==> src/rtl/screenmem_write_arbiter_pkg.sv <==
// Shared screen-memory constants, tile/code typedefs and writer FSM states.
// Ports: none (package scrmem_pkg).
package scrmem_pkg;

    localparam int SCR_COLS  = 40;
    localparam int SCR_ROWS  = 30;
    localparam int SCR_NLOC  = 1200;
    localparam int SCR_ABITS = $clog2(SCR_NLOC);
    localparam int SCR_DBITS = 4;

    typedef logic [SCR_ABITS-1:0] tile_addr_t;
    typedef logic [SCR_DBITS-1:0] chcode_t;

    typedef enum logic {
        FILL,
        SERVE
    } scrwr_state_e;

    // Unsigned range test for a tile address of any width up to 32 bits.
    function automatic logic addr_ok(input logic [31:0] addr,
                                     input int unsigned nloc);
        return addr < nloc;
    endfunction

endpackage

==> src/rtl/screenmem_write_arbiter_if.sv <==
// Requester/fill handshake plus registered screen-memory write bus.
// master: requesters and fill command; slave: the write arbiter.
interface screenmem_write_arbiter_if
    import scrmem_pkg::*;
#(
    parameter int Abits = SCR_ABITS,
    parameter int Dbits = SCR_DBITS
);

    logic             fill_req;
    logic [Dbits-1:0] fill_code;
    logic             fill_busy;

    logic             r0_valid;
    logic [Abits-1:0] r0_addr;
    logic [Dbits-1:0] r0_data;
    logic             r0_ready;

    logic             r1_valid;
    logic [Abits-1:0] r1_addr;
    logic [Dbits-1:0] r1_data;
    logic             r1_ready;

    logic             we;
    logic [Abits-1:0] waddr;
    logic [Dbits-1:0] wdata;
    logic             drop;

    modport master (
        output fill_req, fill_code,
        output r0_valid, r0_addr, r0_data,
        output r1_valid, r1_addr, r1_data,
        input  fill_busy, r0_ready, r1_ready,
        input  we, waddr, wdata, drop
    );

    modport slave (
        input  fill_req, fill_code,
        input  r0_valid, r0_addr, r0_data,
        input  r1_valid, r1_addr, r1_data,
        output fill_busy, r0_ready, r1_ready,
        output we, waddr, wdata, drop
    );

endinterface

==> src/rtl/screenmem_write_arbiter_rr_arb2.sv <==
// Two-way round-robin arbiter; prio flips to the other side after a grant.
// Ports: clk, reset_n, req[1:0], enable in; gnt[1:0] out (one-hot or 0).
module rr_arb2
    import scrmem_pkg::*;
(
    input  logic       clk,
    input  logic       reset_n,
    input  logic [1:0] req,
    input  logic       enable,
    output logic [1:0] gnt
);

    // 0 favours requester 0 on a tie, 1 favours requester 1.
    logic prio_q;

    always_comb begin
        gnt = 2'b00;
        if (enable) begin
            unique case (req)
                2'b11:   gnt = prio_q ? 2'b10 : 2'b01;
                default: gnt = req;
            endcase
        end
    end

    always_ff @(posedge clk or negedge reset_n) begin
        if (!reset_n) begin
            prio_q <= 1'b0;
        end else if (gnt[0]) begin
            prio_q <= 1'b1;
        end else if (gnt[1]) begin
            prio_q <= 1'b0;
        end
    end

endmodule

==> src/rtl/screenmem_write_arbiter.sv <==
// Screen-memory write port owner: full-screen fill engine plus 2-way RR arbiter.
// Ports: clk, reset_n, [vblank when SCRWR_VBLANK_GATE_EN], bus (slave modport).
module screenmem_write_arbiter
    import scrmem_pkg::*;
#(
    parameter int               Nloc       = SCR_NLOC,
    parameter int               Abits      = $clog2(Nloc),
    parameter int               Dbits      = SCR_DBITS,
    parameter logic [Dbits-1:0] RESET_CODE = '0
) (
    input  logic                      clk,
    input  logic                      reset_n,
`ifdef SCRWR_VBLANK_GATE_EN
    input  logic                      vblank,
`endif
    screenmem_write_arbiter_if.slave  bus
);

    localparam logic [Abits-1:0] LAST = Abits'(Nloc - 1);

    scrwr_state_e     state_q, state_d;
    logic [Abits-1:0] cnt_q, cnt_d;
    logic [Dbits-1:0] code_q, code_d;

    logic             we_q, we_d;
    logic [Abits-1:0] waddr_q, waddr_d;
    logic [Dbits-1:0] wdata_q, wdata_d;
    logic             drop_q, drop_d;

    logic             go;
    logic             arb_en;
    logic [1:0]       gnt;

`ifdef SCRWR_VBLANK_GATE_EN
    assign go = vblank;
`else
    assign go = 1'b1;
`endif

    rr_arb2 u_arb (
        .clk     (clk),
        .reset_n (reset_n),
        .req     ({bus.r1_valid, bus.r0_valid}),
        .enable  (arb_en),
        .gnt     (gnt)
    );

    always_comb begin
        state_d = state_q;
        cnt_d   = cnt_q;
        code_d  = code_q;
        we_d    = 1'b0;
        waddr_d = waddr_q;
        wdata_d = wdata_q;
        drop_d  = 1'b0;
        arb_en  = 1'b0;

        unique case (state_q)
            FILL: begin
                // fill_req is deliberately not looked at here.
                if (go) begin
                    we_d    = 1'b1;
                    waddr_d = cnt_q;
                    wdata_d = code_q;
                    if (cnt_q == LAST) begin
                        state_d = SERVE;
                        cnt_d   = '0;
                    end else begin
                        cnt_d = cnt_q + 1'b1;
                    end
                end
            end
            SERVE: begin
                if (bus.fill_req) begin
                    state_d = FILL;
                    cnt_d   = '0;
                    code_d  = bus.fill_code;
                end else begin
                    arb_en = go;
                    unique case (1'b1)
                        gnt[0]: begin
                            if (addr_ok(32'(bus.r0_addr), Nloc)) begin
                                we_d    = 1'b1;
                                waddr_d = bus.r0_addr;
                                wdata_d = bus.r0_data;
                            end else begin
                                drop_d = 1'b1;
                            end
                        end
                        gnt[1]: begin
                            if (addr_ok(32'(bus.r1_addr), Nloc)) begin
                                we_d    = 1'b1;
                                waddr_d = bus.r1_addr;
                                wdata_d = bus.r1_data;
                            end else begin
                                drop_d = 1'b1;
                            end
                        end
                        default: begin
                        end
                    endcase
                end
            end
            default: begin
                state_d = FILL;
            end
        endcase
    end

    always_ff @(posedge clk or negedge reset_n) begin
        if (!reset_n) begin
            state_q <= FILL;
            cnt_q   <= '0;
            code_q  <= RESET_CODE;
            we_q    <= 1'b0;
            waddr_q <= '0;
            wdata_q <= '0;
            drop_q  <= 1'b0;
        end else begin
            state_q <= state_d;
            cnt_q   <= cnt_d;
            code_q  <= code_d;
            we_q    <= we_d;
            waddr_q <= waddr_d;
            wdata_q <= wdata_d;
            drop_q  <= drop_d;
        end
    end

    assign bus.r0_ready  = gnt[0];
    assign bus.r1_ready  = gnt[1];
    assign bus.fill_busy = (state_q == FILL);
    assign bus.we        = we_q;
    assign bus.waddr     = waddr_q;
    assign bus.wdata     = wdata_q;
    assign bus.drop      = drop_q;

endmodule

==> src/flat_wrapper.sv <==
// flat-port wrapper written by rule: the top's interface ports become plain ports
module screenmem_write_arbiter_flat import scrmem_pkg::*;
#(
    parameter int               Nloc       = SCR_NLOC,
    parameter int               Abits      = $clog2(Nloc),
    parameter int               Dbits      = SCR_DBITS,
    parameter logic [Dbits-1:0] RESET_CODE = '0
)
  (clk, reset_n, bus_fill_req, bus_fill_code, bus_r0_valid, bus_r0_addr, bus_r0_data, bus_r1_valid, bus_r1_addr, bus_r1_data, bus_fill_busy, bus_r0_ready, bus_r1_ready, bus_we, bus_waddr, bus_wdata, bus_drop);
  screenmem_write_arbiter_if #(.Abits(Abits), .Dbits(Dbits)) bus_i ();
  input  logic clk;
  input  logic reset_n;
  input wire logic [$bits(bus_i.fill_req)-1:0] bus_fill_req;
  input wire logic [$bits(bus_i.fill_code)-1:0] bus_fill_code;
  input wire logic [$bits(bus_i.r0_valid)-1:0] bus_r0_valid;
  input wire logic [$bits(bus_i.r0_addr)-1:0] bus_r0_addr;
  input wire logic [$bits(bus_i.r0_data)-1:0] bus_r0_data;
  input wire logic [$bits(bus_i.r1_valid)-1:0] bus_r1_valid;
  input wire logic [$bits(bus_i.r1_addr)-1:0] bus_r1_addr;
  input wire logic [$bits(bus_i.r1_data)-1:0] bus_r1_data;
  output wire logic [$bits(bus_i.fill_busy)-1:0] bus_fill_busy;
  output wire logic [$bits(bus_i.r0_ready)-1:0] bus_r0_ready;
  output wire logic [$bits(bus_i.r1_ready)-1:0] bus_r1_ready;
  output wire logic [$bits(bus_i.we)-1:0] bus_we;
  output wire logic [$bits(bus_i.waddr)-1:0] bus_waddr;
  output wire logic [$bits(bus_i.wdata)-1:0] bus_wdata;
  output wire logic [$bits(bus_i.drop)-1:0] bus_drop;
  assign bus_i.fill_req = bus_fill_req;
  assign bus_i.fill_code = bus_fill_code;
  assign bus_i.r0_valid = bus_r0_valid;
  assign bus_i.r0_addr = bus_r0_addr;
  assign bus_i.r0_data = bus_r0_data;
  assign bus_i.r1_valid = bus_r1_valid;
  assign bus_i.r1_addr = bus_r1_addr;
  assign bus_i.r1_data = bus_r1_data;
  assign bus_fill_busy = bus_i.fill_busy;
  assign bus_r0_ready = bus_i.r0_ready;
  assign bus_r1_ready = bus_i.r1_ready;
  assign bus_we = bus_i.we;
  assign bus_waddr = bus_i.waddr;
  assign bus_wdata = bus_i.wdata;
  assign bus_drop = bus_i.drop;
  screenmem_write_arbiter #(.Nloc(Nloc), .Abits(Abits), .Dbits(Dbits), .RESET_CODE(RESET_CODE)) u_core (.clk(clk), .reset_n(reset_n), .bus(bus_i));
endmodule
==> config.mk <==
export PLATFORM = ihp-sg13g2
export DESIGN_NAME = screenmem_write_arbiter_flat
export DESIGN_NICKNAME = d
export VERILOG_FILES = /design/src/rtl/screenmem_write_arbiter_pkg.sv /design/src/rtl/screenmem_write_arbiter_if.sv /design/src/rtl/screenmem_write_arbiter_rr_arb2.sv /design/src/rtl/screenmem_write_arbiter.sv /design/src/flat_wrapper.sv
export SDC_FILE = /design/constraint.sdc
export NUM_CORES = 1
export LEC_CHECK = 0
export BUFFER_PORTS_ARGS = -buffer_cell sg13g2_buf_2
export CAP_MARGIN = 20
export CELL_PAD_IN_SITES_DETAIL_PLACEMENT = 1
export CELL_PAD_IN_SITES_GLOBAL_PLACEMENT = 2
export CORE_MARGIN = 24
export CORE_UTILIZATION = 25
export DETAILED_ROUTE_END_ITERATION = 6
export PLACE_DENSITY_LB_ADDON = 0.1
export SETUP_SLACK_MARGIN = 0.05
export SYNTH_ARGS = -nofsm -noshare
export SYNTH_HDL_FRONTEND = slang
export SYNTH_SLANG_ARGS = --single-unit
==> constraint.sdc <==
create_clock -name clk -period 1.3 [get_ports clk]
set_input_delay 0.13 -clock clk [delete_from_list [all_inputs] [get_ports clk]]
set_output_delay 0.13 -clock clk [all_outputs]
set_load 0.01 [all_outputs]
==> impl_metrics.json, run 1 <==
{
  "path_class": "reg2reg",
  "cp-start-kind": "register",
  "syn_area_per_cell_um2": 17.2,
  "intPower_mw": 2.26,
  "syn_area_mm2": 0.00323,
  "max-vdd-ir-drop_uv": 6360,
  "syn_nets": 227,
  "drive_above_1_share_pct": 27.3,
  "yosysTopAreaCellShare_pct": 51.5,
  "taps": 0,
  "rsz0062_at_grt": "true",
  "synth-seq-cells": 34,
  "worst_pin_slew_ns": 0.218,
  "combPwrFrac_pct": 17.9,
  "wl_metal4_um": 43,
  "area_growth_pct": 24.4,
  "syn_inst": 188,
  "p_seq_share_pct": 63.5,
  "fin_tns_setup_ns": 0,
  "cts_tree": "built",
  "hold_path_class": "in2reg",
  "dp_hpwl_um": 6880,
  "routed_wl_um": 8260,
  "clock-sinks": 34,
  "antenna_found_initial": 0,
  "crit_slowest_cell": "dfrbpq_1",
  "numCtsBuffers": 9,
  "cts_buffer_depth": 2,
  "ys_top_cells_by_count": "nor2_1, dfrbpq_1, mux2_1, nor3_1",
  "switching_share_pct": 21.3,
  "hold_viol_final": 0,
  "ys_seq_area_share_pct": 51.5,
  "routabilityCongestion": 0.528,
  "p_leak_nw": 516,
  "h-tree-depth": 3,
  "dieArea_mm2": 0.0261,
  "status": "finished, final reports clean",
  "maxSlewViolCount": 0,
  "yosysMostFrequentCell": "nor2_1",
  "wl_per_cell_um": 29.7,
  "final.period_utilization_pct": 90.1,
  "hold_ws_ns": 0.0915,
  "grt.total_usage_pct": 4.42,
  "yosysWarningCount": 1,
  "yosysTopAreaCell": "dfrbpq_1",
  "metal2Wirelength_um": 4200,
  "die_width_um": 162,
  "ant_nets": 0,
  "fanout_violations": 0,
  "dr.pass1.iters": 4,
  "rows": 29,
  "grt_pass1_wl_um": 12300,
  "dr.first_iter.drc_count": 53,
  "ys_types": 26,
  "grt-ovfl-total": 0,
  "cp_max_fo": 8,
  "wl_metal3_um": 4020,
  "clockRootBuffer": "buf_4",
  "maxCapViolCount": 0,
  "p_clk_share_pct": 18.6,
  "cp-end-kind": "register",
  "slowest_delay_ns": 0.18,
  "fmax_ghz": 0.853,
  "switchingPower_mw": 0.613,
  "crit_buf_inv": 1,
  "ioPinCount": 59,
  "crit_chain": "nor2b_2 -> and3_2 -> nand2b_1 -> nand3_1 -> buf_2 -> mux2_1",
  "portBuffers": 58,
  "setup_viol": 0,
  "die_height_um": 162,
  "vias_per_cell": 5.60,
  "coreArea_mm2": 0.0124,
  "antenna_cells": 0,
  "holdBufCountCts": 0,
  "worstSkewPairLatency_ns": 0.22,
  "crit_arrival_ns": 1.28,
  "relSlewSlack_pct": 91.3,
  "nNetsFinal": 313,
  "grt_max_degree": 9,
  "vias": 1556,
  "grt_pass1_vias": 1771,
  "p_per_area_mw_per_mm2": 715,
  "layout_min_cycle_time_ns": 1.17,
  "netlist_top_cells_area": "dfrbpq_1, mux2_1, nor2_1",
  "finalClockSkew_ns": 0.00524,
  "drcViolationCount": 0,
  "crit_family": "simple AND/OR/NAND/NOR gates",
  "path_clk_slew_ns": 0.04,
  "worstPathRequired_ns": 1.41,
  "initial_core_util_pct": 26.0,
  "ys.flop_type": "dfrbpq_1"
}
## timing repair
| action | 4_1_cts | 5_1_grt |
|---|---|---|
| gates resized for setup | 0 | 3 |
| setup buffers | 0 | 0 |
| setup endpoints to repair | 0 | 18 |
## logic make-up (layout without fill, tap and decap cells)
group / count (synthesis) / after routing / synth area share (%)
AO/OA/AOI/OAI: 23 / 23 / 7.52
multiplexers: 19 / 19 / 10.7
buffers and inverters: 18 / 108 / 5.00
XOR/XNOR: 6 / 6 / 2.70
AND/OR/NAND/NOR: 88 / 88 / 22.6
flip-flops: 34 / 34 / 51.5
## metrics by stage
| stage | utilization [%] | power [mW] | area, um^2 | instances | setup WS [ns] |
|---|---|---|---|---|---|
| 3_5_place_dp | 31.0 | 2.38 | 3850 | 263 | 0.0650 |
| 3_3_place_gp | 31.0 | 2.38 | 3850 | 263 | 0.0839 |
| 5_1_grt | 32.4 | 3.05 | 4020 | 278 | 0.00612 |
| 4_1_cts | 32.3 | 2.92 | 4020 | 278 | 0.0665 |
| 6_report | 32.4 | 2.87 | 4020 | 278 | 0.128 |
| 2_1_floorplan | - | 2.10 | 3230 | 188 | 0.0610 |
## area by class of cell
class,instances,area [um^2]
multi-input combinational,136,1400
timing repair buffer,82,726
sequential,34,1670
fill,933,8400
inverter,11,61.7
clock buffer,9,131
clock inverter,6,32.7
## power by group through the flow
stage               combinational [mW]  sequential (mW)  clock, mW
global route                     0.588             1.85      0.606
CTS                              0.534             1.83      0.557
detailed placement               0.532             1.85          0
finish                           0.515             1.82      0.534
global placement                 0.532             1.85          0
floorplan                        0.244             1.86          0
## routing by layer
metal,GRT usage (%),up-vias,part of all wire [%]
Metal5,0,-,0
Metal4,0,0,0.52
Metal2,10.3,701,51
Metal1,-,850,-
Metal3,7.61,5,49
## placed cells by master, fill, tap and decap left out, drive strengths merged, types with 3 or more instances in the layout
master	count
buf	91
nor2	45
dfrbpq	34
mux2	19
inv	17
nor3	11
nand2	10
o21ai	9
nand4	6
nand3	5
a21oi	5
a21o	4
xnor2	4
nand2b	3
a221oi	3
## registers in the layout (all words and copies together) (netlist names)
name / flops
u_core.bus.drop: 1
u_core.bus.wdata: 4
u_core.cnt_q: 11
u_core.state_q: 1
u_core.u_arb.prio_q: 1
u_core.bus.waddr: 11
u_core.code_q: 4
u_core.bus.we: 1
## path summary, 6_finish.rpt
path | slack, ns | startpoint | endpoint | cells after the start
max in group asynchronous | 0.80 | reset_n | u_core.cnt_q[9] | 3
setup / recovery | 0.13 | u_core.state_q | u_core.bus.wdata[3] | 6
setup reg to reg | 0.13 | u_core.state_q | u_core.bus.wdata[3] | 6
hold / removal | 0.09 | bus_fill_code[1] | u_core.code_q[1] | 2
hold reg to reg | 0.32 | u_core.bus.waddr[7] | u_core.bus.waddr[7] | 1
min in group asynchronous | 0.16 | reset_n | u_core.cnt_q[3] | 1
(Power assumes the default switching activity.)
==> run 2, diff against run 1 <==
- MAX_ROUTING_LAYER: not set -> Metal4
==> impl_metrics.json, run 2 (synthesis results as in run 1) <==
{
  "status": "finished, final reports clean",
  "holdBufCountCts": 0,
  "fillers": 932,
  "hold_viol_final": 0,
  "die_height_um": 162,
  "combPwrFrac_pct": 18.0,
  "worst_pin_slew_ns": 0.218,
  "switching_share_pct": 21.4,
  "die_width_um": 162,
  "switchingPower_mw": 0.615,
  "p_per_area_mw_per_mm2": 714,
  "clock-sinks": 34,
  "layout_min_cycle_time_ns": 1.18,
  "antenna_found_initial": 0,
  "grt_max_degree": 9,
  "rows": 29,
  "cp-start-kind": "register",
  "final_common_cell": "buf_2",
  "routed_wl_um": 8250,
  "vias_per_cell": 5.54,
  "antenna_cells": 0,
  "cts_buffer_depth": 2,
  "fmax_ghz": 0.851,
  "p_leak_nw": 516,
  "dr.first_iter.drc_count": 50,
  "relSlewSlack_pct": 91.3,
  "ant_nets": 0,
  "grt_pass1_wl_um": 12300,
  "p_seq_share_pct": 63.4,
  "path_clk_slew_ns": 0.04,
  "grt.total_usage_pct": 6.12,
  "path_class": "reg2reg",
  "fin_tns_setup_ns": 0,
  "hold_path_class": "in2reg",
  "grt_pass1_vias": 1786,
  "dr.pass1.iters": 4,
  "final_cell_mix": "buf_2, nor2_1, dfrbpq_1",
  "wl_per_cell_um": 29.7,
  "drcViolationCount": 0,
  "cts_tree": "built",
  "portBuffers": 58,
  "taps": 0,
  "maxCapViolCount": 0,
  "setup_viol": 0,
  "nNetsFinal": 313,
  "vias": 1539,
  "finalClockSkew_ns": 0.00512,
  "worstSkewPairLatency_ns": 0.23,
  "dp_hpwl_um": 6880,
  "drive_above_1_share_pct": 27.3,
  "seq_area_mm2": 0.00167,
  "max-vdd-ir-drop_uv": 6300,
  "final_cells": 278,
  "ioPinCount": 59,
  "fanout_violations": 0,
  "worstPathRequired_ns": 1.41,
  "placed_cells": 263,
  "final.period_utilization_pct": 90.4,
  "crit_arrival_ns": 1.28,
  "numCtsBuffers": 9,
  "postCtsSetupBuffers": 0,
  "intPower_mw": 2.26,
  "routabilityCongestion": 0.655,
  "clockRootBuffer": "buf_4",
  "cp_max_fo": 7,
  "grt-ovfl-total": 0,
  "maxSlewViolCount": 0,
  "area_growth_pct": 24.6,
  "p_clk_share_pct": 18.6,
  "initial_core_util_pct": 26.0,
  "multi_input_area_mm2": 0.00140,
  "coreArea_mm2": 0.0124,
  "cp-end-kind": "register",
  "rsz0062_at_grt": "true",
  "dieArea_mm2": 0.0261,
  "h-tree-depth": 3
}
run 2: per-stage QoR:
stage	setup WS, ns	hold slack [ns]	util (%)	instance area (um^2)	power (mW)
after floorplan	0.0610	0.227	-	3230	2.10
final	0.125	0.0893	32.4	4030	2.88
after global routing	0.00386	0.0723	32.4	4030	3.04
after global placement	0.0839	0.309	31.0	3850	2.38
after detailed placement	0.0650	0.312	31.0	3850	2.38
after CTS	0.0665	0.0796	32.3	4020	2.92
run 2: worst paths after layout:
path                            slack (ns)                start                  end  cells after the start
worst max-delay path                  0.12       u_core.state_q  u_core.bus.waddr[1]                      6
worst min-delay path                  0.09     bus_fill_code[3]     u_core.code_q[3]                      2
worst max register to register        0.12       u_core.state_q  u_core.bus.waddr[1]                      6
worst min register to register        0.32  u_core.bus.waddr[7]  u_core.bus.waddr[7]                      1
max in group asynchronous             0.80              reset_n      u_core.cnt_q[9]                      3
min in group asynchronous             0.16              reset_n      u_core.cnt_q[3]                      1
run 2: timing repair:
action                                  CTS  global route
endpoints found under the setup margin    0            18
endpoints found under the hold margin     0             0
resized for setup                         0             4
run 2: final cells by class:
class                           instances  share of cell area [%]
Multi-Input combinational cell        136                    34.9
Clock buffer                            9                    3.24
Clock inverter                          6                   0.811
Inverter                               11                    1.53
Timing Repair Buffer                   82                    18.2
Sequential cell                        34                    41.4
run 2: power by group through the flow:
stage | Clock, mW | Sequential (mW) | Combinational (mW)
3_5_place_dp | 0 | 1.85 | 0.532
3_3_place_gp | 0 | 1.85 | 0.532
6_report | 0.534 | 1.82 | 0.519
2_1_floorplan | 0 | 1.86 | 0.244
5_1_grt | 0.603 | 1.85 | 0.587
4_1_cts | 0.557 | 1.83 | 0.534
run 2: routing by layer:
metal | track usage [%] | vias up | wire (um)
Metal5 | - | - | 0
Metal4 | 0 | 0 | 12
Metal3 | 7.61 | 4 | 4020
Metal2 | 10.3 | 685 | 4220
Metal1 | - | 850 | -
run 2: worst max-delay path, stage by stage, from the launching register on:
cell and delay [ns]:
dfrbpq_1 0.18, nor2b_2 0.13, and3_2 0.18, nand2b_1 0.08
nand3_1 0.16, buf_2 0.18, mux2_1 0.15
==> run 3, diff against run 2 <==
- CORE_ASPECT_RATIO: not set -> 1.75
==> impl_metrics.json, run 3 (synthesis results as in run 1) <==
{
  "worstHoldStart": "bus_fill_code[0]",
  "routabilityCongestion": 0.662,
  "dr.first_iter.drc_count": 64,
  "numCtsBuffers": 9,
  "wl_per_cell_um": 31.1,
  "die_width_um": 134,
  "vias": 1580,
  "taps": 0,
  "final.period_utilization_pct": 89.9,
  "maxCapViolCount": 0,
  "p_per_area_mw_per_mm2": 760,
  "fmax_ghz": 0.855,
  "whs_endpoint": "u_core.code_q[0]",
  "holdBufCountCts": 0,
  "startpoint": "u_core.state_q",
  "rsz0062_at_grt": "false",
  "worst_pin_slew_ns": 0.269,
  "finalClockSkew_ns": 0.00153,
  "hold_viol_final": 0,
  "rows": 39,
  "nNetsFinal": 323,
  "routed_wl_um": 8970,
  "portBuffers": 58,
  "grt.total_usage_pct": 6.62,
  "clock-sinks": 34,
  "dp_hpwl_um": 7530,
  "area_growth_pct": 29.3,
  "drive_above_1_share_pct": 27.1,
  "cp-start-kind": "register",
  "die_height_um": 198,
  "path_clk_slew_ns": 0.03,
  "hold_path_class": "in2reg",
  "drcViolationCount": 0,
  "dr.pass1.iters": 5,
  "path_class": "reg2reg",
  "status": "finished, final reports clean",
  "rr_worst_depth": 7,
  "layout_min_cycle_time_ns": 1.17,
  "grt-ovfl-total": 0,
  "r2r_end": "u_core.bus.waddr[6]",
  "cp-end-kind": "register",
  "grt_pass1_wl_um": 13000,
  "ant_nets": 0,
  "final_common_cell": "buf_2",
  "antenna_cells": 0,
  "reg2reg_slack_ns": 0.13,
  "clockRootBuffer": "buf_8",
  "fin_util_pct": 33.0,
  "metal2Wirelength_um": 5340,
  "wl_metal4_um": 18,
  "dieArea_mm2": 0.0266,
  "setup_viol": 0,
  "wl_metal3_um": 3610,
  "hold_depth": 2,
  "antenna_found_initial": 0,
  "final_cell_mix": "buf_2, nor2_1, dfrbpq_1",
  "grt_max_degree": 9,
  "final_cells": 288,
  "initial_core_util_pct": 25.5,
  "maxSlewViolCount": 0,
  "worstSkewPairLatency_ns": 0.17,
  "crit_arrival_ns": 1.22,
  "max-vdd-ir-drop_uv": 5530,
  "grt_pass1_vias": 1797,
  "cp_max_fo": 8,
  "placed_cells": 271,
  "cts_tree": "built",
  "hold_ws_ns": 0.156,
  "r2r_start": "u_core.state_q",
  "fanout_violations": 0,
  "relSlewSlack_pct": 89.3,
  "fillers": 930,
  "dr.max_layer_used": "Metal4",
  "worstPathRequired_ns": 1.35,
  "ioPinCount": 59,
  "coreArea_mm2": 0.0127,
  "cts_buffer_depth": 2,
  "p_leak_nw": 526,
  "fin_tns_setup_ns": 0,
  "vias_per_cell": 5.49,
  "h-tree-depth": 3
}
run 3: worst max path at each step:
stage                          end  cells past startpoint
2_1_floorplan  u_core.bus.waddr[9]                      9
3_3_place_gp   u_core.bus.wdata[2]                      8
3_5_place_dp   u_core.bus.waddr[2]                      8
4_1_cts        u_core.bus.waddr[1]                      7
5_1_grt        u_core.bus.waddr[4]                      7
6_report       u_core.bus.waddr[6]                      7
run 3: final cells by class:
type	count	area [um^2]	area share, %
flip-flops and latches	34	1670	39.9
multi-input cells	136	1400	33.6
clock inverters	6	32.7	0.782
clock buffers	9	212	5.08
repair buffers	92	802	19.2
inverters	11	61.7	1.48
run 3: metrics by stage:
| step | worst slack, ns | power [mW] | cell area, um^2 |
|---|---|---|---|
| after floorplan | 0.0610 | 2.10 | 3230 |
| after global placement | 0.0181 | 2.37 | 3900 |
| after detailed placement | 0.0177 | 2.37 | 3900 |
| after CTS | 0.0561 | 3.22 | 4150 |
| after global routing | 0.0715 | 3.33 | 4180 |
| final | 0.131 | 3.17 | 4180 |
run 3: what timing repair did:
item | in CTS | in global routing
resized for setup | 3 | 4
setup buffers | 0 | 2
endpoints found under the setup margin | 14 | 12
pin swaps | 0 | 2
run 3: layer usage:
layer | track usage [%] | vias to the layer above
Metal5 | - | -
Metal3 | 6.87 | 4
Metal2 | 12.9 | 711
Metal4 | 0 | 0
Metal1 | - | 865
run 3: critical path, stage by stage (launching register included):
cell and delay (ns):
dfrbpq_1 0.18, nor2b_2 0.16, and3_2 0.19, nand2b_1 0.08, nand3_1 0.12, buf_2 0.12
buf_8 0.09, mux2_1 0.13
run 3: power breakdown:
group          switching, mW  internal, mW  total [mW]
logic                  0.238         0.271       0.509
clock network          0.307         0.521       0.829
registers              0.108          1.73        1.84
